[src/rtl/adc_spi_reader.sv]
// ==== adc_spi_reader: receive-only SPI mode-0 master reading one 16-bit frame from a 12-bit ADC per request.
// ==== Optional ADC_OFFSET_BIN_EN converts offset-binary codes to two's complement. rev 1.0
`default_nettype none
`timescale 1ns/1ps

module adc_spi_reader #(
   parameter int CLK_DIV    = 2,   // system clocks per SCLK half-period (>=1)
   parameter int FRAME_BITS = 16,  // SCLK pulses per frame
   parameter int DATA_W     = 12,  // data bits kept from the frame tail
   parameter int CS_SETUP   = 2,   // clocks from CS_n fall to first SCLK phase
   parameter int QUIET      = 2    // clocks CS_n high before publish (>=1)
) (
   input  logic              clk_i,
   input  logic              reset_i,
   input  logic              adc_data_req_i,
   output logic              adc_data_rdy_o,
   output logic [DATA_W-1:0] adc_data_o,
   output logic              spi_cs_n_o,
   output logic              spi_sclk_o,
   input  logic              spi_miso_i,
   output logic              frame_err_o,
   output logic              overrun_o
);

   localparam int CNT_MAX_A = (CLK_DIV > CS_SETUP) ? CLK_DIV : CS_SETUP;
   localparam int CNT_MAX   = (CNT_MAX_A > QUIET) ? CNT_MAX_A : QUIET;
   localparam int CNT_W     = $clog2(CNT_MAX + 1);
   localparam int BIT_W     = $clog2(FRAME_BITS + 1);

   localparam logic [CNT_W-1:0] DIV_LAST   = CNT_W'(CLK_DIV - 1);
   localparam logic [CNT_W-1:0] SETUP_LAST = CNT_W'(CS_SETUP - 1);
   localparam logic [CNT_W-1:0] HOLD_LAST  = CNT_W'(QUIET - 2);
   localparam logic [BIT_W-1:0] BIT_LAST   = BIT_W'(FRAME_BITS - 1);

   typedef enum logic [2:0] {
      IDLE    = 3'd0,
      SETUP   = 3'd1,
      SHIFT   = 3'd2,
      CS_HOLD = 3'd3,
      PUBLISH = 3'd4
   } state_t;

   state_t                  state, state_nxt;
   logic                    req_q, req_q_d;
   logic                    start;
   logic [CNT_W-1:0]        cnt, cnt_nxt;
   logic [BIT_W-1:0]        bit_cnt, bit_cnt_nxt;
   logic [FRAME_BITS-1:0]   shreg, shreg_nxt;
   logic                    sclk_nxt, cs_n_nxt, rdy_nxt, ferr_nxt, ovr_nxt;
   logic [DATA_W-1:0]       data_nxt;
   logic [DATA_W-1:0]       sample;
   logic                    lead_err;

   assign start = req_q & ~req_q_d;

   generate
      if (FRAME_BITS > DATA_W) begin : g_lead
         assign lead_err = |shreg[FRAME_BITS-1:DATA_W];
      end else begin : g_no_lead
         assign lead_err = 1'b0;
      end
   endgenerate

`ifdef ADC_OFFSET_BIN_EN
   // Flipping the MSB maps offset-binary onto two's complement.
   assign sample = {~shreg[DATA_W-1], shreg[DATA_W-2:0]};
`else
   assign sample = shreg[DATA_W-1:0];
`endif

   always_ff @(posedge clk_i or posedge reset_i) begin
      if (reset_i) begin
         state <= IDLE;
      end else begin
         state <= state_nxt;
      end
   end

   always_comb begin
      state_nxt   = state;
      cnt_nxt     = cnt;
      bit_cnt_nxt = bit_cnt;
      shreg_nxt   = shreg;
      sclk_nxt    = spi_sclk_o;
      cs_n_nxt    = spi_cs_n_o;
      rdy_nxt     = adc_data_rdy_o;
      data_nxt    = adc_data_o;
      ferr_nxt    = frame_err_o;
      ovr_nxt     = overrun_o | (start & (state != IDLE));

      case (state)
         IDLE: begin
            if (start) begin
               rdy_nxt     = 1'b0;
               cs_n_nxt    = 1'b0;
               sclk_nxt    = 1'b0;
               cnt_nxt     = '0;
               bit_cnt_nxt = '0;
               state_nxt   = (CS_SETUP > 0) ? SETUP : SHIFT;
            end
         end
         SETUP: begin
            if (cnt == SETUP_LAST) begin
               cnt_nxt   = '0;
               state_nxt = SHIFT;
            end else begin
               cnt_nxt = cnt + 1'b1;
            end
         end
         SHIFT: begin
            // SCLK only toggles when the phase counter expires, so it cannot glitch.
            if (cnt == DIV_LAST) begin
               cnt_nxt = '0;
               if (!spi_sclk_o) begin
                  sclk_nxt  = 1'b1;
                  shreg_nxt = {shreg[FRAME_BITS-2:0], spi_miso_i};
               end else begin
                  sclk_nxt = 1'b0;
                  if (bit_cnt == BIT_LAST) begin
                     cs_n_nxt  = 1'b1;
                     state_nxt = (QUIET > 1) ? CS_HOLD : PUBLISH;
                  end else begin
                     bit_cnt_nxt = bit_cnt + 1'b1;
                  end
               end
            end else begin
               cnt_nxt = cnt + 1'b1;
            end
         end
         CS_HOLD: begin
            // The PUBLISH cycle is the last of the QUIET clocks.
            if (cnt == HOLD_LAST) begin
               cnt_nxt   = '0;
               state_nxt = PUBLISH;
            end else begin
               cnt_nxt = cnt + 1'b1;
            end
         end
         PUBLISH: begin
            data_nxt  = sample;
            ferr_nxt  = lead_err;
            rdy_nxt   = 1'b1;
            state_nxt = IDLE;
         end
         default: begin
            state_nxt = IDLE;
         end
      endcase
   end

   always_ff @(posedge clk_i or posedge reset_i) begin
      if (reset_i) begin
         req_q          <= 1'b0;
         req_q_d        <= 1'b0;
         cnt            <= '0;
         bit_cnt        <= '0;
         shreg          <= '0;
         spi_sclk_o     <= 1'b0;
         spi_cs_n_o     <= 1'b1;
         adc_data_rdy_o <= 1'b1;
         adc_data_o     <= '0;
         frame_err_o    <= 1'b0;
         overrun_o      <= 1'b0;
      end else begin
         req_q          <= adc_data_req_i;
         req_q_d        <= req_q;
         cnt            <= cnt_nxt;
         bit_cnt        <= bit_cnt_nxt;
         shreg          <= shreg_nxt;
         spi_sclk_o     <= sclk_nxt;
         spi_cs_n_o     <= cs_n_nxt;
         adc_data_rdy_o <= rdy_nxt;
         adc_data_o     <= data_nxt;
         frame_err_o    <= ferr_nxt;
         overrun_o      <= ovr_nxt;
      end
   end

endmodule

`default_nettype wire
[config.mk]
export PLATFORM = asap7
export DESIGN_NAME = adc_spi_reader
export DESIGN_NICKNAME = d
export VERILOG_FILES = /design/src/rtl/adc_spi_reader.sv
export SDC_FILE = /design/constraint.sdc
export NUM_CORES = 1
export LEC_CHECK = 0
export BUFFER_PORTS_ARGS = -buffer_cell BUFx2_ASAP7_75t_R
export CORE_MARGIN = 1
export CORE_UTILIZATION = 64
export CORNER = BC
export DETAILED_ROUTE_END_ITERATION = 6
export PLACE_DENSITY = 0.86
export SLEW_MARGIN = 40
export SYNTH_ARGS = -nofsm -noshare
export SYNTH_HDL_FRONTEND = slang
export SYNTH_SLANG_ARGS = --single-unit
[constraint.sdc]
# times in ps, capacitances in fF
create_clock -name clk_i -period 540 [get_ports clk_i]
set_input_delay 54 -clock clk_i [delete_from_list [all_inputs] [get_ports clk_i]]
set_output_delay 54 -clock clk_i [all_outputs]
set_load 5 [all_outputs]
==> flow_summary_export.csv <==
group,metric,value,unit
worst_setup_path,worst-path-max-fanout,26,
global_routing,grt_overflow,0,
floorplanning,die_x,9.04,um
route,route.detailed.drc,0,
placement,dp_hpwl,313,um
pwr,p_leak,0.0167,uW
worst_setup_path,crit_path_max_incr_delay,75,ps
route,drtAntennaViolNets,0,
synth,synth_cells,205,
timing,setup_violations,0,
min_path,hold_depth,1,
floorplanning,dieArea,81.8,um^2
placement,io_buffers,20,
synth,ys_ff_latch,45,
route,viasPerCell,5.93,
synth,ys.flop_type,"DFFASRHQNx1",
synth,synthesis.area,31.8,um^2
floorplanning,coreArea,47.0,um^2
worst_setup_path,worst_setup_path_end_kind,"flip-flop",
worst_setup_path,required,567,ps
global_routing,grt_use_total,7.23,%
layout,multi_input_area,12.0,um^2
clocking,cts_resized,0,
route,dr_wl_m3,206,um
clocking,h-tree-depth,2,
synth,ys_seq_area_share,53.7,%
floorplanning,start_util,67.5,%
timing,finalCritPeriodShare,44.6,%
floorplanning,rows,25,
floorplanning,die_h,9.04,um
route,finalWirelength,425,um
layout,fin_area,36.1,um^2
pwr,ir_worst_vdd,0.00299,V
timing,drv_slew,0,
worst_setup_path,crit_buf_inv,0,
worst_setup_path,worstSetupStartpoint,"state[0]",
synth,syn_avg_cell_area,0.155,um^2
layout,drive_gt1_share,31.5,%
synth,yosysWarnings,1,
placement,detailed_place.area,35.4,um^2
clocking,cts_hold_buffers,0,
worst_setup_path,crit_cells,4,
floorplanning,io_pins,21,
route,wl_per_cell,1.34,um
placement,place_congestion,0.521,
route,first_pass_iters,3,
clocking,root_buffer,"BUFx2",
global_routing,grt_pass1_vias,1766,
global_routing,grt_start_max_net_pins,46,
clocking,cts_tree,"done",
layout,syn_to_final_growth,13.7,%
clocking,cts_sinks,45,
placement,place_inst,309,
timing,slew_headroom,51.1,%
min_path,min_from,"adc_data_req_i",
synth,postSynth.asyncResetShare,100,%
timing,fin_setup_tns,0,ps
clocking,clk_path_buf_depth,2,
timing,max_slew.worst_pin.slew,157,ps
worst_setup_path,cp-start-kind,"flip-flop",
layout,num-fill-cells,242,
worst_setup_path,r2r_cells,4,
worst_setup_path,cp.arrival,268,ps
worst_setup_path,path_delay_family,"simple AND/OR/NAND/NOR gates",
synth,synth_top_cell_by_area,"DFFASRHQNx1",
timing,clock_skew,4.20,ps
route,vias,1879,
synth,synth_top_area_share,53.7,%
worst_setup_path,crit_chain,"NAND2x2, NOR2x1, AND5x1, AOI21x1",
timing,fin_crit,241,ps
timing,max_clock_freq,4150,MHz
layout,instances_no_fill,317,
clocking,clkSlewWorstSetupHoldPaths,30,ps
synth,synth_cell_types,35,
clocking,cts_setup_buffers,0,
clocking,clk_latency,41,ps
timing,hold_viol,0,
worst_setup_path,reg2reg_from,"state[0]",
layout,fin_nets,270,
timing,rsz0062_at_grt,"no",
clocking,cts_made_buffers,5,
run_status,status,"finished clean",
worst_setup_path,cpMaxStageDelayCell,"DFFASRHQNx1",
synth,synth_area_leaders,"DFFASRHQNx1, AOI21x1, OA21x2, AND2x2, NAND2x1",
min_path,hold_class,"primary input to flip-flop",
worst_setup_path,crit_type,"flip-flop to flip-flop",
pwr,powerDensity,15500,mW/mm^2
layout,antenna_cells,0,
route,dr_wl_m4,38,um
route,drtIter0Drc,29,
global_routing,grt_pass1_wl,746,um
layout,register_area,17.1,um^2
route,routedLengthm2,170,um
flow_run,drv_cap,0,
-- synthesized netlist by cell type (all sizes together) (4+ instances only) --
library cell / instances
DFFASRHQN: 45
INV: 30
AND2: 21
AOI21: 21
NAND2: 18
OA21: 18
BUF: 11
AND3: 6
NOR2: 5
OR3: 5
AO21: 4
OAI21: 4
-- final cells by class --
class,count,area share [%]
clock inverter,1,0.202
timing repair buffer,21,4.28
tie,45,5.45
inverter,30,3.76
multi-input combinational,118,33.3
tap,50,4.04
sequential,45,47.3
clock buffer,7,1.70
-- worst register-to-register path: cells and delay by family (launching register included) --
kind	cells	stage delay (ps)
simple gates	3	142
flops	1	75
compound gates	1	10
-- layer usage --
metal / vias to the layer above / part of all wire, % / track usage, %
M5: 0 / 2.4 / 1.96
M6: 0 / 0 / 0
M4: 14 / 8.9 / 3.18
M7: - / 0 / 0
M2: 1041 / 40 / 16.8
M1: 731 / - / -
M3: 93 / 48 / 13.8
-- registers in the layout (all words and copies together), names as in the netlist --
| name | count |
|---|---|
| cnt | 2 |
| state | 3 |
| frame_err_o | 1 |
| overrun_o | 1 |
| shreg | 16 |
| adc_data_rdy_o | 1 |
| spi_cs_n_o | 1 |
| req_q_d | 1 |
| req_q | 1 |
| spi_sclk_o | 1 |
| adc_data_o | 12 |
| bit_cnt | 5 |
-- stage by stage --
stage          power, uW  setup WS, ps  hold slack, ps  utilization (%)
2_1_floorplan        481           354            35.7                -
3_3_place_gp         498           310            36.9             75.3
3_5_place_dp         501           304            37.4             75.3
4_1_cts              561           298            9.35             76.8
5_1_grt              578           290            7.21             76.8
6_report             559           299            10.8             76.8
-- path summary, 6_finish.rpt --
kind,end,slack [ps]
worst max register to register,frame_err_o,299
worst min-delay path,req_q,11
min in group asynchronous,shreg[11],38
worst max-delay path,frame_err_o,299
max in group asynchronous,adc_data_rdy_o,448
worst min register to register,bit_cnt[4],37
-- report_power, final --
group	internal, uW	switching (uW)	total (uW)
logic	121	140	261
registers	185	49.7	235
clock network	24.3	38.6	62.9
-- cell usage in the layout, fill, tap and decap left out, drive strengths merged, types with 2 or more instances in the layout --
cell type,n
AND2,21
AND3,6
AO21,4
AOI21,21
BUF,28
DFFASRHQN,45
INV,31
NAND2,18
NOR2,5
OA21,18
OA211,2
OAI21,4
OR2,3
OR3,5
OR4,3
TIEHI,45
-- kinds of logic (layout without fill, tap and decap cells) --
| kind of cell | count (synthesis) | after routing | share of synthesized area (%) |
|---|---|---|---|
| AOI/OAI and AO/OA | 51 | 51 | 17.9 |
| DFF | 45 | 45 | 53.7 |
| and+or+nand+nor | 65 | 65 | 19.0 |
| xor gates and xnor gates | 2 | 2 | 1.01 |
| other | 1 | 45 | 0.138 |
| buffers and inverters | 41 | 59 | 8.26 |
Note: power is estimated with default switching activity, not from simulation.
